### src/rtl/idct_pkg.sv
// Shared constants for the 8-point inverse DCT.
//   - default widths for coefficients, cosine constants, output samples
//   - accumulator sizing (product width plus 3 guard bits for 8 terms)
//   - FSM state encoding
//   - 64-entry cosine table, index {n[2:0],k[2:0]}:
//     C[n][k] = round(2^14 * c(k) * cos((2n+1)k*pi/16))
package idct_pkg;

  localparam int COEF_W    = 19;
  localparam int ROM_W     = 16;
  localparam int FRAC_W    = 14;
  localparam int OUT_SHIFT = 0;
  localparam int OUT_W     = 8;
  // 8 accumulated terms need 3 bits above the product width
  localparam int ACC_GUARD = 3;
  localparam int ACC_W     = COEF_W + ROM_W + ACC_GUARD;

  typedef enum logic [1:0] {
    LOAD = 2'd0,
    MAC  = 2'd1,
    OUT  = 2'd2
  } state_t;

  localparam logic signed [ROM_W-1:0] COS_TBL [64] = '{
    // n = 0
    16'sd5793,  16'sd8035,  16'sd7568,  16'sd6811,
    16'sd5793,  16'sd4551,  16'sd3135,  16'sd1598,
    // n = 1
    16'sd5793,  16'sd6811,  16'sd3135, -16'sd1598,
   -16'sd5793, -16'sd8035, -16'sd7568, -16'sd4551,
    // n = 2
    16'sd5793,  16'sd4551, -16'sd3135, -16'sd8035,
   -16'sd5793,  16'sd1598,  16'sd7568,  16'sd6811,
    // n = 3
    16'sd5793,  16'sd1598, -16'sd7568, -16'sd4551,
    16'sd5793,  16'sd6811, -16'sd3135, -16'sd8035,
    // n = 4
    16'sd5793, -16'sd1598, -16'sd7568,  16'sd4551,
    16'sd5793, -16'sd6811, -16'sd3135,  16'sd8035,
    // n = 5
    16'sd5793, -16'sd4551, -16'sd3135,  16'sd8035,
   -16'sd5793, -16'sd1598,  16'sd7568, -16'sd6811,
    // n = 6
    16'sd5793, -16'sd6811,  16'sd3135,  16'sd1598,
   -16'sd5793,  16'sd8035, -16'sd7568,  16'sd4551,
    // n = 7
    16'sd5793, -16'sd8035,  16'sd7568, -16'sd6811,
    16'sd5793, -16'sd4551,  16'sd3135, -16'sd1598
  };

endpackage

### src/rtl/idct_cos_rom.sv
// Combinational cosine constant lookup.
//   addr : {n[2:0], k[2:0]}
//   coef : signed Q1.(ROM_W-2) constant C[n][k]
module idct_cos_rom #(
  parameter int ROM_W = idct_pkg::ROM_W
) (
  input  logic [5:0]              addr,
  output logic signed [ROM_W-1:0] coef
);
  import idct_pkg::*;

  assign coef = ROM_W'(COS_TBL[addr]);

endmodule

### src/rtl/idct_module.sv
// 8-point inverse DCT, one shared MAC.
// Loads X[0..7] over a valid/ready input stream, then for each n computes
// sum_k X[k]*C[n][k] in 8 cycles, rounds half-up, saturates and presents
// x[n] on a valid/ready output stream (out_last with x[7]).
//   clk, rst_n           : clock, async active-low reset
//   in_valid/in_ready    : coefficient handshake, in_data = X[k]
//   out_valid/out_ready  : sample handshake, out_data = x[n], out_last
module idct_module #(
  parameter int COEF_W    = idct_pkg::COEF_W,
  parameter int ROM_W     = idct_pkg::ROM_W,
  parameter int FRAC_W    = idct_pkg::FRAC_W,
  parameter int OUT_SHIFT = idct_pkg::OUT_SHIFT,
  parameter int OUT_W     = idct_pkg::OUT_W
) (
  input  logic              clk,
  input  logic              rst_n,
  input  logic              in_valid,
  output logic              in_ready,
  input  logic [COEF_W-1:0] in_data,
  output logic              out_valid,
  input  logic              out_ready,
  output logic [OUT_W-1:0]  out_data,
  output logic              out_last
);
  import idct_pkg::*;

  localparam int PROD_W = COEF_W + ROM_W;
  localparam int ACC_W  = PROD_W + ACC_GUARD;
  localparam int SH     = FRAC_W + OUT_SHIFT;

  localparam logic signed [ACC_W-1:0] RND    = ACC_W'(64'd1 << (SH - 1));
  localparam logic signed [ACC_W-1:0] SAT_HI = ACC_W'(2**(OUT_W-1) - 1);
  localparam logic signed [ACC_W-1:0] SAT_LO = ACC_W'(-(2**(OUT_W-1)));

  state_t state, state_nxt;

  logic [2:0]               k, n;
  logic [7:0][COEF_W-1:0]   cbuf;
  logic signed [ACC_W-1:0]  acc, acc_nxt, rsh;
  logic signed [COEF_W-1:0] cdat;
  logic signed [ROM_W-1:0]  coef;
  logic signed [PROD_W-1:0] prod;
  logic [OUT_W-1:0]         sat;

  idct_cos_rom #(.ROM_W(ROM_W)) u_rom (
    .addr ({n, k}),
    .coef (coef)
  );

  // MAC datapath
  assign cdat    = cbuf[k];
  assign prod    = PROD_W'(cdat) * PROD_W'(coef);
  assign acc_nxt = acc + ACC_W'(prod);

  // Round/saturate works on acc_nxt so the k=7 term is included in the
  // value registered as the MAC->OUT transition happens.
  assign rsh = (acc_nxt + RND) >>> SH;

  always_comb begin
    if (rsh > SAT_HI)      sat = SAT_HI[OUT_W-1:0];
    else if (rsh < SAT_LO) sat = SAT_LO[OUT_W-1:0];
    else                   sat = rsh[OUT_W-1:0];
  end

  // FSM: state register
  always_ff @(posedge clk or negedge rst_n) begin
    if (!rst_n) state <= LOAD;
    else        state <= state_nxt;
  end

  // FSM: next state
  always_comb begin
    state_nxt = state;
    case (state)
      LOAD:    if (in_valid && k == 3'd7) state_nxt = MAC;
      MAC:     if (k == 3'd7)             state_nxt = OUT;
      OUT:     if (out_ready)             state_nxt = (n == 3'd7) ? LOAD : MAC;
      default:                            state_nxt = LOAD;
    endcase
  end

  // FSM: outputs
  always_comb begin
    in_ready  = (state == LOAD);
    out_valid = (state == OUT);
  end

  // Counters, buffer, accumulator, output register
  always_ff @(posedge clk or negedge rst_n) begin
    if (!rst_n) begin
      k        <= '0;
      n        <= '0;
      acc      <= '0;
      cbuf     <= '0;
      out_data <= '0;
      out_last <= 1'b0;
    end else begin
      case (state)
        LOAD: begin
          if (in_valid && in_ready) begin
            cbuf[k] <= in_data;
            k       <= k + 3'd1;     // wraps to 0 after X[7]
            if (k == 3'd7) begin
              n   <= '0;
              acc <= '0;
            end
          end
        end
        MAC: begin
          acc <= acc_nxt;
          k   <= k + 3'd1;
          if (k == 3'd7) begin
            out_data <= sat;
            out_last <= (n == 3'd7);
          end
        end
        OUT: begin
          if (out_ready) begin
            k   <= '0;
            acc <= '0;
            n   <= n + 3'd1;         // wraps to 0 after x[7]
          end
        end
        default: ;
      endcase
    end
  end

endmodule
### config.mk
export PLATFORM = asap7
export DESIGN_NAME = idct_module
export DESIGN_NICKNAME = d
export VERILOG_FILES = /design/src/rtl/idct_pkg.sv /design/src/rtl/idct_cos_rom.sv /design/src/rtl/idct_module.sv
export SDC_FILE = /design/constraint.sdc
export NUM_CORES = 1
export LEC_CHECK = 0
export BUFFER_PORTS_ARGS = -buffer_cell BUFx2_ASAP7_75t_R
export CAP_MARGIN = 30
export CORE_ASPECT_RATIO = 1.5
export CORE_MARGIN = 3
export CORE_UTILIZATION = 60
export CORNER = TC
export CTS_CLUSTER_SIZE = 14
export DETAILED_ROUTE_END_ITERATION = 8
export PLACE_DENSITY = 0.76
export SYNTH_ARGS = -nofsm -noshare
export SYNTH_HDL_FRONTEND = slang
export SYNTH_SLANG_ARGS = --single-unit
### constraint.sdc
# times in ps, capacitances in fF
create_clock -name clk -period 2230 [get_ports clk]
set_clock_uncertainty 20 [all_clocks]
set_input_delay 446 -clock clk [delete_from_list [all_inputs] [get_ports clk]]
set_output_delay 446 -clock clk [all_outputs]
set_load 0.5 [all_outputs]
### asap7_excerpts/config.mk
# Some lines of asap7/config.mk
# A value set with ?= is a default, which the design's own settings replace.
export DONT_USE_CELLS          = *x1p*_ASAP7* *xp*_ASAP7*
export DONT_USE_CELLS          += SDF* ICG*
export IO_PLACER_H             ?= M4
export IO_PLACER_V             ?= M5
export MIN_ROUTING_LAYER       ?= M2
export MIN_CLK_ROUTING_LAYER   ?= M4
export MAX_ROUTING_LAYER       ?= M7
### asap7_excerpts/tech.lef
# Some lines of asap7/lef/asap7_tech_1x_201209.lef
LAYER M1
  TYPE ROUTING ;
  DIRECTION VERTICAL ;
  PITCH 0.036 ;
  WIDTH 0.018 ;
END M1
LAYER M2
  TYPE ROUTING ;
  DIRECTION HORIZONTAL ;
  WIDTH 0.018 ;
  PITCH 0.045 0.036 ;
END M2
LAYER M3
  TYPE ROUTING ;
  DIRECTION VERTICAL ;
  PITCH 0.036 ;
  WIDTH 0.018 ;
END M3
LAYER M4
  TYPE ROUTING ;
  DIRECTION HORIZONTAL ;
  PITCH 0.048 ;
  WIDTH 0.024 ;
END M4
LAYER M5
  TYPE ROUTING ;
  DIRECTION VERTICAL ;
  PITCH 0.048 ;
  WIDTH 0.024 ;
END M5
LAYER M6
  TYPE ROUTING ;
  DIRECTION HORIZONTAL ;
  PITCH 0.064 ;
  WIDTH 0.032 ;
END M6
LAYER M7
  TYPE ROUTING ;
  DIRECTION VERTICAL ;
  PITCH 0.064 ;
  WIDTH 0.032 ;
  TYPE ROUTING ;
  DIRECTION VERTICAL ;
END M7
# Some lines of asap7/lef/asap7sc7p5t_28_R_1x_220121a.lef
SITE asap7sc7p5t
  CLASS CORE ;
  SIZE 0.054 BY 0.270 ;
END asap7sc7p5t
### asap7_excerpts/setRC.tcl
# Some lines of asap7/setRC.tcl
# kohm/um and fF/um, for estimates until the routed wires are extracted.
set_layer_rc -layer M2 -resistance 4.62311E-02 -capacitance 1.84542E-01
set_layer_rc -layer M3 -resistance 3.63251E-02 -capacitance 1.53955E-01
set_layer_rc -layer M4 -resistance 2.03083E-02 -capacitance 1.89434E-01
set_layer_rc -layer M5 -resistance 1.93005E-02 -capacitance 1.71593E-01
set_layer_rc -layer M6 -resistance 1.18619E-02 -capacitance 1.76146E-01
set_layer_rc -layer M7 -resistance 1.25311E-02 -capacitance 1.47030E-01
set_wire_rc -signal -resistance 3.23151E-02 -capacitance 1.73323E-01
set_wire_rc -clock -resistance 5.13971E-02 -capacitance 1.44549E-01
### asap7_excerpts/cells.lib
/* An excerpt, not the whole library; the values are those that the flow read. Cells: for some kinds
   of gate, the type with the most total area after synthesis of run 1. Some cells of the worst
   setup path after synthesis of run 1 are included. Delay tables are given for some arcs of that
   path. Where several tables fit an arc's edges, the slowest sets its delay; tables that set no
   delay on this path are left out. All files have the units and conditions of the first. Other
   cells, attributes and tables are omitted. */
/* asap7/lib/NLDM/asap7sc7p5t_OA_RVT_TT_nldm_211120.lib.gz */
library (asap7sc7p5t_OA_RVT_TT_nldm_211120) {
  delay_model : table_lookup;
  capacitive_load_unit (1,ff);
  leakage_power_unit : "1pW";
  time_unit : "1ps";
  voltage_unit : "1V";
  nom_temperature : 25;
  nom_voltage : 0.7;
  operating_conditions (PVT_0P7V_25C) {
    process : 1;
    temperature : 25;
    voltage : 0.7;
  }
  lu_table_template (delay_template_7x7_x1) {
    variable_1 : input_net_transition;
    variable_2 : total_output_net_capacitance;
  }
  cell (OA21x2_ASAP7_75t_R) {
    area : 0.10206;
    pin (Y) {
      direction : output;
      function : "(A1 * B) + (A2 * B)";
      max_capacitance : 92.16;
      timing () {
        related_pin : "A2";
        timing_sense : positive_unate;
        timing_type : combinational;
        cell_fall (delay_template_7x7_x1) {
          index_1 ("5, 10, 20, 40, 80, 160, 320");
          index_2 ("1.44, 2.88, 5.76, 11.52, 23.04, 46.08, 92.16");
          values ( \
            "23.7496, 27.2029, 32.9431, 43.0255, 62.0723, 99.6304, 174.522", \
            "25.1128, 28.5773, 34.3032, 44.415, 63.4473, 101.005, 175.893", \
            "28.2634, 31.7266, 37.4671, 47.5623, 66.6215, 104.268, 179.098", \
            "34.282, 37.7652, 43.53, 53.5663, 72.6427, 110.264, 185.039", \
            "42.9291, 46.6267, 52.5942, 62.9456, 82.053, 119.585, 194.456", \
            "55.0393, 59.0121, 65.3016, 75.7632, 95.0174, 132.842, 207.39", \
            "71.4792, 75.9554, 82.7653, 93.5677, 112.82, 150.28, 225.441" \
          );
        }
      }
    }
    pin (A1) {
      direction : input;
      capacitance : 0.554684;
      rise_capacitance : 0.547145;
      fall_capacitance : 0.554684;
    }
    pin (A2) {
      direction : input;
      capacitance : 0.584891;
      rise_capacitance : 0.583924;
      fall_capacitance : 0.584891;
    }
    pin (B) {
      direction : input;
      capacitance : 0.572654;
      rise_capacitance : 0.572654;
      fall_capacitance : 0.565111;
    }
  }
}
/* asap7/lib/NLDM/asap7sc7p5t_SEQ_RVT_TT_nldm_220123.lib */
library (asap7sc7p5t_SEQ_RVT_TT_nldm_220123) {
  cell (DFFASRHQNx1_ASAP7_75t_R) {
    area : 0.37908;
    leakage_power () {
      value : 288.555;
    }
    pin (QN) {
      direction : output;
      function : "IQN";
      max_capacitance : 46.08;
    }
    pin (CLK) {
      direction : input;
      capacitance : 0.462899;
      rise_capacitance : 0.462899;
      fall_capacitance : 0.461096;
    }
    pin (D) {
      direction : input;
      capacitance : 0.561679;
      rise_capacitance : 0.561679;
      fall_capacitance : 0.558755;
    }
    pin (RESETN) {
      direction : input;
      capacitance : 0.73979;
      rise_capacitance : 0.73979;
      fall_capacitance : 0.737324;
    }
    pin (SETN) {
      direction : input;
      capacitance : 1.07945;
      rise_capacitance : 1.07724;
      fall_capacitance : 1.07945;
    }
    ff (IQN,IQNN) {
      clear : "!SETN";
      clocked_on : "CLK";
      next_state : "!D";
      preset : "!RESETN";
    }
  }
}
/* asap7/lib/NLDM/asap7sc7p5t_SIMPLE_RVT_TT_nldm_211120.lib.gz */
library (asap7sc7p5t_SIMPLE_RVT_TT_nldm_211120) {
  lu_table_template (delay_template_7x7_x1) {
    variable_1 : input_net_transition;
    variable_2 : total_output_net_capacitance;
  }
  cell (AND2x2_ASAP7_75t_R) {
    area : 0.08748;
    pin (Y) {
      direction : output;
      function : "(A * B)";
      max_capacitance : 92.16;
      timing () {
        related_pin : "B";
        timing_sense : positive_unate;
        timing_type : combinational;
        cell_fall (delay_template_7x7_x1) {
          index_1 ("5, 10, 20, 40, 80, 160, 320");
          index_2 ("1.44, 2.88, 5.76, 11.52, 23.04, 46.08, 92.16");
          values ( \
            "19.0076, 22.1021, 27.4, 37.0981, 55.9564, 93.4625, 168.359", \
            "20.6979, 23.8095, 29.1045, 38.8141, 57.6798, 95.1968, 170.106", \
            "24.3725, 27.4639, 32.7735, 42.4365, 61.305, 98.8263, 173.737", \
            "30.8326, 34.0313, 39.3245, 49.0644, 67.8802, 105.382, 180.273", \
            "39.9316, 43.3393, 48.9381, 58.8166, 77.7734, 115.191, 190.062", \
            "52.7046, 56.5145, 62.5248, 72.6568, 91.5942, 129.17, 203.843", \
            "70.514, 74.9035, 81.5415, 92.181, 111.274, 148.692, 223.792" \
          );
        }
      }
    }
    pin (A) {
      direction : input;
      capacitance : 0.483326;
      rise_capacitance : 0.483326;
      fall_capacitance : 0.470103;
    }
    pin (B) {
      direction : input;
      capacitance : 0.526322;
      rise_capacitance : 0.526025;
      fall_capacitance : 0.526322;
    }
  }
  cell (FAx1_ASAP7_75t_R) {
    area : 0.20412;
    leakage_power () {
      value : 212.189;
    }
    pin (CON) {
      direction : output;
      function : "(!A * !B) + (!A * !CI) + (!B * !CI)";
      max_capacitance : 46.08;
    }
    pin (SN) {
      direction : output;
      function : "(A * B * !CI) + (A * !B * CI) + (!A * B * CI) + (!A * !B * !CI)";
      max_capacitance : 46.08;
    }
    pin (A) {
      direction : input;
      capacitance : 1.82696;
      rise_capacitance : 1.82329;
      fall_capacitance : 1.82696;
    }
    pin (B) {
      direction : input;
      capacitance : 1.99671;
      rise_capacitance : 1.99586;
      fall_capacitance : 1.99671;
    }
    pin (CI) {
      direction : input;
      capacitance : 1.49446;
      rise_capacitance : 1.4923;
      fall_capacitance : 1.49446;
    }
  }
  cell (MAJx2_ASAP7_75t_R) {
    area : 0.13122;
    pin (Y) {
      direction : output;
      function : "(A * B) + (A * C) + (B * C)";
      max_capacitance : 92.16;
      timing () {
        related_pin : "C";
        timing_sense : positive_unate;
        timing_type : combinational;
        when : "(!A * B)";
        cell_fall (delay_template_7x7_x1) {
          index_1 ("5, 10, 20, 40, 80, 160, 320");
          index_2 ("1.44, 2.88, 5.76, 11.52, 23.04, 46.08, 92.16");
          values ( \
            "27.1026, 30.654, 36.5086, 46.7065, 65.8418, 103.434, 178.365", \
            "28.7274, 32.2831, 38.1369, 48.3379, 67.4714, 105.066, 179.999", \
            "31.6061, 35.1627, 41.0159, 51.2183, 70.3566, 107.958, 182.889", \
            "36.8218, 40.3671, 46.2383, 56.4334, 75.5673, 113.171, 188.101", \
            "44.6411, 48.3506, 54.463, 64.8294, 84.0649, 121.66, 196.604", \
            "55.4399, 59.5234, 65.8787, 76.5576, 95.9765, 133.694, 208.677", \
            "70.453, 75.0153, 81.9651, 93.1067, 112.764, 150.518, 225.639" \
          );
        }
      }
    }
    pin (A) {
      direction : input;
      capacitance : 0.597618;
      rise_capacitance : 0.597254;
      fall_capacitance : 0.597618;
    }
    pin (B) {
      direction : input;
      capacitance : 1.12771;
      rise_capacitance : 1.11877;
      fall_capacitance : 1.12771;
    }
    pin (C) {
      direction : input;
      capacitance : 0.95901;
      rise_capacitance : 0.95901;
      fall_capacitance : 0.958178;
    }
  }
  cell (XNOR2x2_ASAP7_75t_R) {
    area : 0.16038;
    leakage_power () {
      value : 236.537;
    }
    pin (Y) {
      direction : output;
      function : "(A * B) + (!A * !B)";
      max_capacitance : 92.16;
    }
    pin (A) {
      direction : input;
      capacitance : 0.972655;
      rise_capacitance : 0.968393;
      fall_capacitance : 0.972655;
    }
    pin (B) {
      direction : input;
      capacitance : 0.940348;
      rise_capacitance : 0.940348;
      fall_capacitance : 0.83577;
    }
  }
}
Yosys cells after proc, flatten, opt, wreduce, memory -nomap -nowiden
Memory sizes are Yosys's and may differ from the RTL's.
Cells that the tools add are included.
{"block": "word_totals", "regBits": 207, "mem_bits_ro": 1024, "inputBits": 23, "output_inout_bits": 11, "elab_cells": 72, "memories": 1}
{"block": "op_classes", "n_addsub": 4, "n_mul": 1, "order_cmp": 5, "n_eq_ne": 9, "n_mux": 25, "bitwise": 1, "n_reduce_logical": 12}
{"name": "(name not given)", "depth": 64, "word_bits": 16, "rd": 1, "rd_clocked_by_memory_dff": 0, "wr": 0, "line_no": "idct_cos_rom.sv:12", "rtl": "assign coef = ROM_W'(COS_TBL[addr]);"}
{"cell": "bitwise mux 152 bit", "n": 1}
{"cell": "two-way mux 38 bit", "n": 3}
{"cell": "one-hot mux 38 bit (3 select lines)", "n": 1}
{"cell": "binary-select mux 19 bit (select 3 bit)", "n": 1}
{"cell": "demux 19 bit (select 3 bit)", "n": 1}
{"cell": "adder 38 x 15 -> 38 bit (second input constant)", "n": 1}
{"cell": "adder 38 x 35 -> 38 bit", "n": 1}
{"cell": "two-way mux 19 bit", "n": 2}
{"cell": "multiplier 19 x 16 -> 35 bit", "n": 1}
{"cell": "two-way mux 16 bit", "n": 2}
{"cell": "> comparator 24 x 8 -> 1 bit (second input constant)", "n": 1}
{"cell": "less-than comparator 24 x 8 -> 1 bit (second input constant)", "n": 1}
{"cell": "two-way mux 8 bit", "n": 2}
{"cell": "two-way mux 3 bit", "n": 5}
{"cell": "one-hot mux 3 bit (3 select lines)", "n": 1}
{"cell": "inequality test 2 x 1 -> 1 bit (second input constant)", "n": 4}
{"cell": "AND reduction 4 bit", "n": 2}
{"cell": "greater-or-equal comparator 7 bit (second input constant)", "n": 1}
{"cell": "inverter 6 -> 7 bit", "n": 1}
{"cell": "adder 3 x 1 -> 3 bit (second input constant)", "n": 2}
{"cell": "== test 3 bit (second input constant)", "n": 2}
{"cell": "two-way mux 2 bit", "n": 3}
{"cell": "one-hot mux 2 bit (3 select lines)", "n": 1}
{"cell": "one-hot mux 3 bit (2 select lines)", "n": 1}
{"cell": "other kinds (12)", "n": 16}

Longest topological paths before layout
Gate-level depths: netlist of run 1.
{"block": "depth", "depth_word": 10, "ltp_mapped": 43, "mapped_depth_nobuf": 33}

Hierarchy
A second synthesis of run 1 with hierarchy kept.
{"block": "hier_totals", "cells_unflattened": 3001, "area_unflattened_um2": 363.742}
{"mod": "idct_module", "instances": 1, "cells_per_inst": 2792, "area_each_um2": 342.032, "seq_area_each_um2": 78.470}
{"mod": "idct_cos_rom", "instances": 1, "cells_per_inst": 209, "area_each_um2": 21.710, "seq_area_each_um2": 0.000}

Worst setup path after synthesis of run 1
OpenSTA, ideal clock, no wires.
{"block": "synth_path", "path_type": "register -> register", "startpoint": "register k[1]", "endpoint": "register out_data[6]", "setup_time_ps": 8.7, "t_arrival_ps": 1398.4, "required_ps": 2201.3, "path_slack_ps": 802.9, "stages_incl_launch_ff": 39, "n_path_buf": 10, "period_less_slack_ps": 1427.1, "path_cell_list": "DFFASRHQNx1 > BUFx3 > BUFx2 > BUFx3 > BUFx2 > BUFx2 > BUFx2 > BUFx2 > BUFx2 > AND2x2 > AO21x1 > OA21x2 > AOI22x1 > BUFx2 > NAND2x1 > FAx1 > FAx1 > INVx1 > (+3 left out) > INVx1 > FAx1 > INVx1 > FAx1 > MAJx2 > MAJx2 > MAJx2 > OA21x2 > OAI21x1 > AO21x1 > XNOR2x2 > OR5x1 > OR4x1 > OR4x1 > XNOR2x1 > OR2x2 > BUFx6f > AO32x1"}
{"block": "synth_between", "elab_chain_len": 10, "word_cells_on_any_way": 15, "classes_between": "2 x add/sub; 1 x mul; 2 x order compare; 1 x eq/ne; 6 x mux; 1 x bitwise; 1 x reduce/logical; 1 x memory"}
{"item": "start, declared", "line_no": "idct_module.sv:37", "rtl": "logic [2:0] k, n;"}
{"item": "start signal, assigned", "line_no": "idct_module.sv:102", "rtl": "k <= k + 3'd1;"}
{"item": "start signal, assigned", "line_no": "idct_module.sv:111", "rtl": "k <= k + 3'd1;"}
{"item": "inverter 6 -> 7 bit (implied by the code)", "line_no": "idct_cos_rom.sv:12"}
{"item": "memory read (64 x 16 bit)"}
{"item": "two-way mux 16 bit (implied by the code) (2 in series)", "line_no": "idct_cos_rom.sv:12"}
{"item": "multiplier 19 x 16 -> 35 bit", "line_no": "idct_module.sv:52", "rtl": "assign prod = PROD_W'(cdat) * PROD_W'(coef);"}
{"item": "adder 38 x 35 -> 38 bit", "line_no": "idct_module.sv:53", "rtl": "assign acc_nxt = acc + ACC_W'(prod);"}
{"item": "adder 38 x 15 -> 38 bit", "line_no": "idct_module.sv:57", "rtl": "assign rsh = (acc_nxt + RND) >>> SH;"}
{"item": "less-than comparator 24 x 8 -> 1 bit", "line_no": "idct_module.sv:61", "rtl": "else if (rsh < SAT_LO) sat = SAT_LO[OUT_W-1:0];"}
{"item": "two-way mux 8 bit", "line_no": "idct_module.sv:61"}
{"item": "two-way mux 8 bit", "line_no": "idct_module.sv:60", "rtl": "if (rsh > SAT_HI) sat = SAT_HI[OUT_W-1:0];"}
{"item": "end signal, assigned", "line_no": "idct_module.sv:113", "rtl": "out_data <= sat;"}
{"item": "end, declared", "line_no": "idct_module.sv:22", "rtl": "output logic [OUT_W-1:0] out_data,"}
Several ways; a longest one is shown, not always the timed one. The select of a mux whose other input is x is not followed.
A chain may end at the register's enable or synchronous reset.

Worst setup path after layout of run 1
{"block": "layout_path", "startpoint": "register k[1]", "endpoint": "register out_data[3]"}
Same word-level chain as after synthesis.

The excerpt's cells in the synthesized netlist of run 1
{"lib_cell": "DFFASRHQNx1", "n": 207, "area_um2": 78.470}
{"lib_cell": "FAx1", "n": 293, "area_um2": 59.807}
{"lib_cell": "XNOR2x2", "n": 149, "area_um2": 23.897}
{"lib_cell": "AND2x2", "n": 258, "area_um2": 22.570}
{"lib_cell": "OA21x2", "n": 94, "area_um2": 9.594}
{"lib_cell": "MAJx2", "n": 71, "area_um2": 9.317}
{"lib_cell": "types not in the excerpt (41)", "n": 1843, "area_um2": 155.496}
{"lib_cell": "total", "n": 2915, "area_um2": 359.149}

Slew, load and delay along the worst setup path after synthesis of run 1
OpenSTA, ideal clock, no wires.
{"block": "synth_launch", "path_type": "register -> register", "launch_clk_at_ps": 0.0}
{"lib_cell": "DFFASRHQNx1", "arc": "CLK->QN", "edge_in_out": "rise->fall", "input_transition_ps": 0.0, "fanout": 3, "output_load_fF": 1.77, "arc_delay_ps": 58.5, "out_arrival_ps": 58.5}
{"lib_cell": "BUFx3", "arc": "A->Y", "edge_in_out": "fall->fall", "input_transition_ps": 30.1, "fanout": 10, "output_load_fF": 7.05, "arc_delay_ps": 32.7, "out_arrival_ps": 91.2}
{"lib_cell": "BUFx2", "arc": "A->Y", "edge_in_out": "fall->fall", "input_transition_ps": 20.7, "fanout": 10, "output_load_fF": 7.39, "arc_delay_ps": 35.0, "out_arrival_ps": 126.2}
{"lib_cell": "BUFx3", "arc": "A->Y", "edge_in_out": "fall->fall", "input_transition_ps": 29.1, "fanout": 10, "output_load_fF": 6.87, "arc_delay_ps": 32.2, "out_arrival_ps": 158.4}
{"lib_cell": "BUFx2", "arc": "A->Y", "edge_in_out": "fall->fall", "input_transition_ps": 20.3, "fanout": 10, "output_load_fF": 5.77, "arc_delay_ps": 32.1, "out_arrival_ps": 190.5}
{"lib_cell": "BUFx2", "arc": "A->Y", "edge_in_out": "fall->fall", "input_transition_ps": 23.8, "fanout": 10, "output_load_fF": 5.65, "arc_delay_ps": 33.1, "out_arrival_ps": 223.6}
{"lib_cell": "BUFx2", "arc": "A->Y", "edge_in_out": "fall->fall", "input_transition_ps": 23.5, "fanout": 10, "output_load_fF": 5.25, "arc_delay_ps": 32.3, "out_arrival_ps": 255.8}
{"lib_cell": "BUFx2", "arc": "A->Y", "edge_in_out": "fall->fall", "input_transition_ps": 22.2, "fanout": 10, "output_load_fF": 5.16, "arc_delay_ps": 31.7, "out_arrival_ps": 287.5}
{"lib_cell": "BUFx2", "arc": "A->Y", "edge_in_out": "fall->fall", "input_transition_ps": 21.9, "fanout": 10, "output_load_fF": 5.54, "arc_delay_ps": 32.2, "out_arrival_ps": 319.7}
{"lib_cell": "AND2x2", "arc": "B->Y", "edge_in_out": "fall->fall", "input_transition_ps": 23.1, "fanout": 1, "output_load_fF": 0.57, "arc_delay_ps": 23.5, "out_arrival_ps": 343.2}
{"lib_cell": "AO21x1", "arc": "B->Y", "edge_in_out": "fall->fall", "input_transition_ps": 7.6, "fanout": 1, "output_load_fF": 0.58, "arc_delay_ps": 20.9, "out_arrival_ps": 364.1}
{"lib_cell": "OA21x2", "arc": "A2->Y", "edge_in_out": "fall->fall", "input_transition_ps": 9.4, "fanout": 1, "output_load_fF": 1.12, "arc_delay_ps": 24.2, "out_arrival_ps": 388.3}
{"lib_cell": "(+16 left out)"}
{"lib_cell": "MAJx2", "arc": "C->Y", "edge_in_out": "fall->fall", "input_transition_ps": 12.4, "fanout": 4, "output_load_fF": 2.12, "arc_delay_ps": 31.1, "out_arrival_ps": 1032.0}
{"lib_cell": "OA21x2", "arc": "A2->Y", "edge_in_out": "fall->fall", "input_transition_ps": 16.0, "fanout": 3, "output_load_fF": 2.74, "arc_delay_ps": 30.1, "out_arrival_ps": 1062.1}
{"lib_cell": "OAI21x1", "arc": "A1->Y", "edge_in_out": "fall->rise", "input_transition_ps": 15.7, "fanout": 3, "output_load_fF": 2.56, "arc_delay_ps": 21.0, "out_arrival_ps": 1083.2}
{"lib_cell": "AO21x1", "arc": "B->Y", "edge_in_out": "rise->rise", "input_transition_ps": 30.4, "fanout": 4, "output_load_fF": 3.73, "arc_delay_ps": 33.0, "out_arrival_ps": 1116.2}
{"lib_cell": "XNOR2x2", "arc": "B->Y", "edge_in_out": "rise->fall", "input_transition_ps": 36.9, "fanout": 2, "output_load_fF": 1.57, "arc_delay_ps": 41.9, "out_arrival_ps": 1158.1}
{"lib_cell": "OR5x1", "arc": "D->Y", "edge_in_out": "fall->fall", "input_transition_ps": 12.5, "fanout": 1, "output_load_fF": 0.57, "arc_delay_ps": 45.4, "out_arrival_ps": 1203.5}
{"lib_cell": "OR4x1", "arc": "D->Y", "edge_in_out": "fall->fall", "input_transition_ps": 15.0, "fanout": 5, "output_load_fF": 3.65, "arc_delay_ps": 52.2, "out_arrival_ps": 1255.7}
{"lib_cell": "OR4x1", "arc": "C->Y", "edge_in_out": "fall->fall", "input_transition_ps": 33.6, "fanout": 1, "output_load_fF": 1.52, "arc_delay_ps": 46.1, "out_arrival_ps": 1301.8}
{"lib_cell": "XNOR2x1", "arc": "A->Y", "edge_in_out": "fall->fall", "input_transition_ps": 19.8, "fanout": 2, "output_load_fF": 1.09, "arc_delay_ps": 23.8, "out_arrival_ps": 1325.6}
{"lib_cell": "OR2x2", "arc": "B->Y", "edge_in_out": "fall->fall", "input_transition_ps": 14.2, "fanout": 1, "output_load_fF": 1.20, "arc_delay_ps": 24.9, "out_arrival_ps": 1350.5}
{"lib_cell": "BUFx6f", "arc": "A->Y", "edge_in_out": "fall->fall", "input_transition_ps": 11.0, "fanout": 8, "output_load_fF": 4.68, "arc_delay_ps": 19.4, "out_arrival_ps": 1369.9}
{"lib_cell": "AO32x1", "arc": "A2->Y", "edge_in_out": "fall->fall", "input_transition_ps": 10.0, "fanout": 1, "output_load_fF": 0.56, "arc_delay_ps": 28.5, "out_arrival_ps": 1398.4}
{"block": "synth_path_end", "t_arrival_ps": 1398.4, "required_ps": 2201.3, "path_slack_ps": 802.9}

==> metrics.txt, run 1 <==
main flop type after synthesis=DFFASRHQNx1_ASAP7_75t_R; Skew-Pair Late Insertion Delay=slightly above 90 ps; top-level I/O count=34; floorplan die width=26.0 um; number of levels the H-tree was split into=1; # resized after CTS=0; M4 wire len=about 780 um; post-synthesis cell area=between 300 and 400 um^2; cell types with the largest area share after synthesis=DFFASRHQNx1_ASAP7_75t_R (22%), FAx1_ASAP7_75t_R (17%), XNOR2x2_ASAP7_75t_R (6.7%), AND2x2_ASAP7_75t_R (6.3%), INVx1_ASAP7_75t_R (6.0%); Seq cells post-synth=just over 200; first-pass GRT wire length=roughly 12 mm; number of global-route vias before repair=roughly 24k; TritonCTS clock tree=done; maximum number of pins on one net before global-route repair=about 110; Filler Cells Inserted=3091; Detail Placement HPWL=5.73 mm; DRC violations left=0; hold_buf cts=0; Post-CTS Setup Repair Bufs=0; worst setup margin=~570 ps; post-synthesis cell count=roughly 2.9k; residual overflow from global routing=0; count of cell types in the netlist=between 40 and 50; count leader, synth=INVx1_ASAP7_75t_R; count of input and output buffers=33; crit path launch type=flop; Inst Count DP=between 3k and 4k; actual transition at the worst max-transition pin=between 300 and 400 ps; Setup Total Neg Slack=0 ps; clock transition at the registers of the reported paths=13 ps; slew margin rel.=0.0563; final worst-path cycle share=0.745; total vias in the final route=around 24k; net count of the finished layout=between 3k and 4k; wire length on M2=around 2.2 mm; effective utilization at floorplan=0.607; maximum root-to-sink buffer count=3; DRT Wirelength=7.35 mm; number of placement rows=110; cell type of the slowest stage on the worst timing path=FAx1_ASAP7_75t_R; routed wirelength normalized by instance count=around 2.3 um; DRC violation total after the first TritonRoute iteration=roughly 670; die footprint=slightly above 900 um^2; Syn Area/Cell=0.123 um^2; Critical Path Most Common Cell=FAx1_ASAP7_75t_R; area of the core region=592 um^2; top cell types by occurrence after synthesis=INVx1_ASAP7_75t_R (493), FAx1_ASAP7_75t_R (293), AND2x2_ASAP7_75t_R (258); number of cells in the finished layout apart from fillers=about 3.3k; Clock Root Buffer=BUFx8_ASAP7_75t_R; yosys warns=1; Seq/Total Area, Yosys=0.218; Die H=36.0 um; number of max-slew violations in the final report=0; Antenna Cells=0; unrepaired setup endpoints after global routing=false; Max-Cap Viols=0; worst slack at placement=between 600 and 700 ps; Data required, critical path=2276 ps; Register Area=78.5 um^2; Avg Vias per Cell=about 7.5; area added between synthesis and finish=3.78%; fraction of final layout cells with drive strength greater than 1=0.280; Worst Path Buf+Inv=5; Hold Fails Final Rpt=0; last weighted congestion value of the routability-driven placer=just over 0.6; Multi-input gate area=246 um^2; hold crit path type=flop to flop; data arrival at the endpoint of the critical path=between 1500 and 2000 ps; share of the synthesized area in the top cell type=0.218; share of flip-flops with an asynchronous set or reset after synthesis=1.00; slack of the worst reg-to-reg path=around 570 ps; crit path capture type=flop; global-route usage over all layers=0.0951; timing-limited maximum frequency=around 600 MHz; DRT Pass-1 Iters=4; crit path time final=between 1500 and 2000 ps; critical path type=flop to flop; run status=finished clean; # clock sinks=just over 200; total CTS buffers=18; maximum net fanout on the critical path=32; count of antenna-violating nets left after detailed routing=0; top cell type by total area after synthesis=DFFASRHQNx1_ASAP7_75t_R; M3 Wirelength=~4.2 mm; critical path's largest stage delay=around 210 ps; count of endpoints failing setup in the final report=0; top cell family by delay on the critical path=simple AND/OR/NAND/NOR gates
[cell families (layout without fill, tap and decap cells)]
family / count (synthesis) / after routing / share of synthesized area
and+or+nand+nor: 886 / 886 / 0.219
buffers and inverters: 669 / 578 / 0.0969
AOI/OAI and AO/OA: 572 / 572 / 0.176
adders and majority gates: 364 / 364 / 0.192
xor gates and xnor gates: 216 / 216 / 0.0966
DFF: 207 / 207 / 0.218
other: 1 / 207 / 0.000122
[cell usage in the layout, fill, tap and decap left out, drive strengths merged, types with 9 or more instances in the layout]
| master | Yosys | layout |
|---|---|---|
| INV | 494 | 494 |
| OR2 | 47 | 47 |
| OAI21 | 32 | 32 |
| OA222 | 15 | 15 |
| OA22 | 18 | 18 |
| MAJ | 71 | 71 |
| OA21 | 94 | 94 |
| TIEHI | 1 | 207 |
| XOR2 | 64 | 64 |
| BUF | 175 | 83 |
| AO221 | 11 | 11 |
| OR3 | 45 | 45 |
| AO32 | 46 | 46 |
| XNOR2 | 152 | 152 |
| NAND2 | 219 | 219 |
| AO21 | 235 | 235 |
| AND2 | 258 | 258 |
| OR4 | 12 | 12 |
| AND3 | 79 | 79 |
| OAI22 | 26 | 26 |
| FA | 293 | 293 |
| NOR2 | 198 | 198 |
| AOI211 | 9 | 9 |
| AND4 | 12 | 12 |
| DFFASRHQN | 207 | 207 |
| OA211 | 29 | 29 |
| AOI21 | 30 | 30 |
[final cells by class]
class	count	area share
sequential	207	0.211
tap	220	0.0172
timing repair buffer	62	0.0145
multi-input combinational	2038	0.659
clock inverter	1	0.00102
inverter	494	0.0581
clock buffer	21	0.0149
tie	207	0.0243
[per-stage QoR]
step	hold slack (ps)	utilization	cell area (um^2)
finish	37.6	0.630	373
detailed placement	38.4	0.620	367
CTS	38.2	0.630	373
global placement	37.2	0.619	366
floorplan	34.7	-	368
global route	40.1	0.630	373
[state kept, by name, summed over array words and instances, names as in the netlist]
| register | count |
|---|---|
| acc | 38 |
| cbuf | 152 |
| k | 3 |
| n | 3 |
| out_data | 8 |
| out_last | 1 |
| state | 2 |
[worst reg2reg max path, delay by kind of cell (launching register included)]
family                     cells  stage delay [ps]
DFF                            1              150
xor gates and xnor gates       4              157
and+or+nand+nor               10              463
adders and majority gates      4              448
AOI/OAI and AO/OA              6              148
buffers and inverters          5              251
[final timing paths]
check,start,endpoint,cells after the start
worst max-delay path,k[1]$_DFFE_PN0P_,out_data[3]$_DFFE_PN0P_,29
min in group asynchronous,rst_n,acc[36]$_DFFE_PN0P_,1
worst min-delay path,out_data[7]$_DFFE_PN0P_,out_data[7]$_DFFE_PN0P_,1
max in group asynchronous,rst_n,n[1]$_DFFE_PN0P_,2
worst min register to register,out_data[7]$_DFFE_PN0P_,out_data[7]$_DFFE_PN0P_,1
worst max register to register,k[1]$_DFFE_PN0P_,out_data[3]$_DFFE_PN0P_,29
[metal layers]
metal	vias to the layer above	share of wire	GRT usage
M1	8640	-	-
M2	14100	0.30	0.199
M3	1611	0.57	0.225
M4	122	0.11	0.0160
M5	2	0.020	0.0136
M6	0	0.00041	0
M7	-	0	0
Power of run 1 is left out: the tool's default activity adds up to more than one toggle a clock period on the data nets, which glitch-free logic cannot reach.
==> run 2, diff against run 1 <==
clock period = 1605 ps   (was 2230 ps; I/O delays follow)
==> run 2 against run 1 <==
  * Sequential share of layout area fell by 0.052 points
  * Non-clock buffer count up 6
  * Utilization up 0.16 points
  * Sequential cell count unchanged
  * Die area unchanged
  * Critical path depth is 1 higher
  * Count of clock-buffer cells in the layout decreased by 2
  * Via count down 0.13%
  * Cell count up 0.12%
  * Global-route usage down 0.066 points
  * First-iteration DRC count rose by 6.4%
  * Largest cell class unchanged
==> metrics.txt, run 2 (same netlist as run 1, synthesis figures left out) <==
run status=finished clean; Die H=36.0 um (unchanged); DRT Pass-1 Iters=4 (unchanged); number of flip-flops in the largest register=152 (unchanged); maximum root-to-sink buffer count=3 (unchanged); Post-CTS Setup Repair Bufs=0 (unchanged); Detail Placement HPWL=5.82 mm (+1.6%); hold_buf cts=0 (unchanged); Worst Hold Depth=1 (unchanged); unrepaired setup endpoints after global routing=false; top cell family by delay on the critical path=adder cells; first-pass GRT wire length=12.0 mm (-0.60%); fraction of final layout cells with drive strength greater than 1=0.281 (+0.000949); data arrival at the endpoint of the critical path=1573 ps (-135 ps); global-route M4 utilization=0.0173 (+0.00132); Avg Vias per Cell=7.51 (-0.25%); Worst Path Buf+Inv=4 (-1); most common cell after layout, fill and taps aside=INVx1_ASAP7_75t_R; crit path time final=1527 ps (-134 ps); DRC violation total after the first TritonRoute iteration=711 (+6.4%); most crowded layer after global routing=M3; count of endpoints failing setup in the final report=0 (unchanged); number of levels the H-tree was split into=1 (unchanged); die footprint=934 um^2 (unchanged); maximum number of pins on one net before global-route repair=84 (-21%); actual transition at the worst max-transition pin=300 ps (-1.71 ps); last weighted congestion value of the routability-driven placer=0.605 (-0.66%); total vias in the final route=24.4k (-0.13%); effective utilization at floorplan=0.607 (unchanged); residual overflow from global routing=0 (unchanged); top-level I/O count=34 (unchanged); hold crit path type=flop to flop; Skew-Pair Late Insertion Delay=93 ps (+2 ps); crit path launch type=flop; count of antenna-violating nets left after detailed routing=0 (unchanged); timing-limited maximum frequency=655 MHz (+8.8%); M3 routing resource usage after global routing=0.223 (-0.00198); fraction of M2 tracks used by global routing=0.196 (-0.00287); DRC violations left=0 (unchanged); Hold Fails Final Rpt=0 (unchanged); slew margin rel.=0.0616 (+0.00533); critical path's largest stage delay=205 ps (-2 ps); Data required, critical path=1651 ps (-625 ps); Post-Layout Inst Area=374 um^2 (+0.25%); cell type of the slowest stage on the worst timing path=FAx1_ASAP7_75t_R; Antenna Cells=0 (unchanged); crit path capture type=flop; net count of the finished layout=3350 (+0.18%); count of input and output buffers=33 (unchanged); maximum net fanout on the critical path=46 (+44%); Filler Cells Inserted=3134 (+1.4%); floorplan die width=26.0 um (unchanged); area of the core region=592 um^2 (unchanged); Critical Path Most Common Cell=FAx1_ASAP7_75t_R; largest reg by FF count=cbuf; Clock Root Buffer=BUFx8_ASAP7_75t_R; Setup Total Neg Slack=0 ps (unchanged); global-route usage over all layers=0.0944 (-0.000660); number of global-route vias before repair=23.9k (-0.38%); TritonCTS clock tree=done; commonest cells after routing, fill and taps aside=INVx1_ASAP7_75t_R (491), FAx1_ASAP7_75t_R (293), AND2x2_ASAP7_75t_R (258), AO21x1_ASAP7_75t_R (234), NAND2x1_ASAP7_75t_R (219); number of max-slew violations in the final report=0 (unchanged); number of placement rows=110 (unchanged); placement-stage cell area=368 um^2 (+0.25%); area added between synthesis and finish=4.04%; # resized after CTS=0 (unchanged); final worst-path cycle share=0.951 (+0.206); routed wirelength normalized by instance count=2.26 um (about the same); Largest regs=cbuf: 152 flops, acc: 38 flops, out_data: 8 flops; total CTS buffers=18 (unchanged); path length in cells of the critical path=30 (+3.4%); DRT Wirelength=7.36 mm (+0.11%); clock transition at the registers of the reported paths=13 ps (about the same); # clock sinks=207 (unchanged); critical path type=flop to flop; Max-Cap Viols=0 (unchanged); length in cells of the worst reg-to-reg path=30 (+3.4%)
==> run 2: cell types whose count changed in the layout (fill, tap and decap cells not counted) <==
cell	before	now
BUFx24_ASAP7_75t_R	0	1
BUFx6f_ASAP7_75t_R	3	4
BUFx2_ASAP7_75t_R	35	32
BUFx10_ASAP7_75t_R	2	3
BUFx3_ASAP7_75t_R	24	28
==> run 2: path summary, 6_finish.rpt <==
check | startpoint | end | slack (ps)
max in group asynchronous | rst_n | cbuf[73]$_DFFE_PN0P_ | 1098
worst max register to register | k[0]$_DFFE_PN0P_ | out_data[1]$_DFFE_PN0P_ | 78
worst min-delay path | out_data[7]$_DFFE_PN0P_ | out_data[7]$_DFFE_PN0P_ | 38
worst min register to register | out_data[7]$_DFFE_PN0P_ | out_data[7]$_DFFE_PN0P_ | 38
min in group asynchronous | rst_n | acc[35]$_DFFE_PN0P_ | 216
worst max-delay path | k[0]$_DFFE_PN0P_ | out_data[1]$_DFFE_PN0P_ | 78
==> run 2: final cells by class <==
cell class              count  area, um^2  area share
inverters                 494        21.7      0.0579
well taps                 220        6.42      0.0172
clock buffers              19        5.54      0.0148
tie cells                 207        9.05      0.0242
flip-flops and latches    207        78.5       0.210
repair buffers             68        6.33      0.0169
multi-input cells        2038         246       0.658
clock inverters             1       0.379     0.00101
==> run 2: metrics by stage <==
| stage | worst slack, ps | std cells | utilization | hold WS [ps] |
|---|---|---|---|---|
| 5_1_grt | 35.7 | 3254 | 0.631 | 40.2 |
| 2_1_floorplan | 178 | 3121 | - | 34.7 |
| 4_1_cts | 97.3 | 3254 | 0.631 | 38.6 |
| 3_3_place_gp | 132 | 3230 | 0.620 | 37.5 |
| 3_5_place_dp | 102 | 3234 | 0.621 | 38.6 |
| 6_report | 78.0 | 3254 | 0.631 | 37.9 |
==> run 2: routing by layer <==
| layer | wire length (um) | vias to the layer above |
|---|---|---|
| M7 | 0 | - |
| M1 | - | 8654 |
| M2 | 2290 | 14200 |
| M3 | 4170 | 1462 |
| M5 | 160 | 0 |
| M6 | 0 | 0 |
| M4 | 741 | 121 |
Power of run 2 is left out for the same reason.
==> run 3, diff against run 2 <==
CORE_UTILIZATION = 40   (was 60)
PLACE_DENSITY = 0.54   (was 0.76)
RECOVER_POWER = 100   (was default)
REMOVE_ABC_BUFFERS = 1   (was default)
==> run 3 against run 2 <==
  * The flow now finishes with violations (max-slew violations)
  * Cell count is 1.7% higher
  * Setup slack better by 5.5 ps
  * First-iteration DRC count is 28% lower
  * Sequential share of layout area is 0.074 points lower
  * Count of clock-buffer cells in the layout is 2 higher
  * Wire length is 7.0% higher
  * Non-clock buffer count is 5 higher
  * Fmax is 0.36% higher
  * Utilization is 21 points lower
  * Via count is 0.62% lower
  * Register-to-register slack better by 6 ps
==> metrics.txt, run 3 (same netlist as run 1, synthesis figures left out) <==
run status=complete, but fails checks; violations in the final reports=max-slew violations; Post-CTS Setup Repair Bufs=0 (unchanged); maximum net fanout on the critical path=27 (-41%); count of antenna-violating nets left after detailed routing=0 (unchanged); # resized after CTS=0 (unchanged); top cell family by delay on the critical path=adder cells; area of the core region=890 um^2 (+50%); count of endpoints failing setup in the final report=0 (unchanged); crit path time final=1521 ps (-5.53 ps); Post-Layout Inst Area=375 um^2 (+0.36%); largest reg by FF count=cbuf; hold_buf cts=0 (unchanged); top-level I/O count=34 (unchanged); critical path type=flop to flop; DRT Wirelength=7.88 mm (+7.0%); Hold Fails Final Rpt=0 (unchanged); Inst Count DP=3287 (+1.6%); effective utilization at floorplan=0.404 (-0.203); maximum root-to-sink buffer count=3 (unchanged); number of levels the H-tree was split into=1 (unchanged); Avg Vias per Cell=7.34 (-2.3%); commonest cells after routing, fill and taps aside=INVx1_ASAP7_75t_R (491), FAx1_ASAP7_75t_R (293), AND2x2_ASAP7_75t_R (258), AO21x1_ASAP7_75t_R (235), NAND2x1_ASAP7_75t_R (219); number of global-route vias before repair=23.7k (-0.82%); Max-Cap Viols=0 (unchanged); DRC violation total after the first TritonRoute iteration=510 (-28%); net count of the finished layout=3355 (+0.15%); final worst-path cycle share=0.948 (-0.00344); clock transition at the registers of the reported paths=16 ps (+3 ps); timing-limited maximum frequency=657 MHz (+0.36%); crit path capture type=flop; Detail Placement HPWL=6.15 mm (+5.7%); Clock Root Buffer=BUFx8_ASAP7_75t_R; maximum number of pins on one net before global-route repair=73 (-13%); count of input and output buffers=33 (unchanged); fraction of final layout cells with drive strength greater than 1=0.282 (+0.00109); Largest regs=cbuf: 152 flops, acc: 38 flops, out_data: 8 flops; Critical Path Most Common Cell=FAx1_ASAP7_75t_R; routed wirelength normalized by instance count=2.38 um (+5.2%); most common cell after layout, fill and taps aside=INVx1_ASAP7_75t_R; global-route usage over all layers=0.0726 (-0.0218); total vias in the final route=24.3k (-0.62%); first-pass GRT wire length=12.6 mm (+5.0%); data arrival at the endpoint of the critical path=1579 ps (+7 ps); Die H=42.7 um (+19%); crit path launch type=flop; placement-stage cell area=370 um^2 (+0.50%); last weighted congestion value of the routability-driven placer=0.571 (-5.6%); unrepaired setup endpoints after global routing=false; cell type of the slowest stage on the worst timing path=FAx1_ASAP7_75t_R; # clock sinks=207 (unchanged); total CTS buffers=18 (unchanged); TritonCTS clock tree=done; Skew-Pair Late Insertion Delay=90 ps (-3 ps); Data required, critical path=1663 ps (+12 ps); Worst Path Buf+Inv=6 (+2); slew margin rel.=-0.177 (-0.239); hold crit path type=flop to flop; floorplan die width=30.5 um (+17%); die footprint=1300 um^2 (+39%); number of cells in the finished layout apart from fillers=3310 (+1.7%); critical path's largest stage delay=121 ps (-84 ps); worst-case hold slack=38.5 ps (+0.628 ps); Setup Total Neg Slack=0 ps (unchanged); DRT Pass-1 Iters=5 (+1); actual transition at the worst max-transition pin=377 ps (+76.5 ps); number of max-slew violations in the final report=125 (+125); slack of the worst reg-to-reg path=84 ps (+6 ps); number of placement rows=135 (+23%); residual overflow from global routing=0 (unchanged); DRC violations left=0 (unchanged); area added between synthesis and finish=4.41%; Antenna Cells=0 (unchanged); number of flip-flops in the largest register=152 (unchanged)
## run 3: stage by stage
| step | util | worst slack, ps |
|---|---|---|
| global placement | 0.415 | 110 |
| detailed placement | 0.415 | 92.8 |
| CTS | 0.422 | 92.0 |
| floorplan | - | -263 |
| finish | 0.421 | 83.5 |
| global route | 0.421 | 17.0 |
## run 3: final timing paths
kind                                          from                 endpoint  cells after the start
setup / recovery                  n[0]$_DFFE_PN0P_  out_data[6]$_DFFE_PN0P_                     31
hold / removal             out_data[7]$_DFFE_PN0P_  out_data[7]$_DFFE_PN0P_                      1
setup reg to reg                  n[0]$_DFFE_PN0P_  out_data[6]$_DFFE_PN0P_                     31
hold reg to reg            out_data[7]$_DFFE_PN0P_  out_data[7]$_DFFE_PN0P_                      1
max in group asynchronous                    rst_n    cbuf[119]$_DFFE_PN0P_                      4
min in group asynchronous                    rst_n       acc[2]$_DFFE_PN0P_                      1
## run 3: worst register-to-register path: cells and delay by family, from the launching register on
family | cells | stage delay, ps
adders and majority gates | 9 | 525
and+or+nand+nor | 6 | 315
AOI/OAI and AO/OA | 8 | 295
buffers and inverters | 6 | 223
xor gates and xnor gates | 2 | 78
DFF | 1 | 54
## run 3: final cells by class
cell class              count  area, um^2
repair buffers             73        6.23
inverters                 494        21.7
clock buffers              21        5.90
fillers                  4587         515
multi-input cells        2038         246
flip-flops and latches    207        78.5
well taps                 270        7.87
tie cells                 207        9.05
## run 3: layer usage
metal  track usage  wire (um)  vias up  share of wire
M2           0.153       2770    14500           0.35
M7               0          0        -              0
M4         0.00965        498       82          0.063
M5          0.0111        162        2          0.021
M3           0.173       4440     1034           0.56
M6               0          1        0        0.00013
M1               -          -     8665              -
Power of run 3 is left out for the same reason.
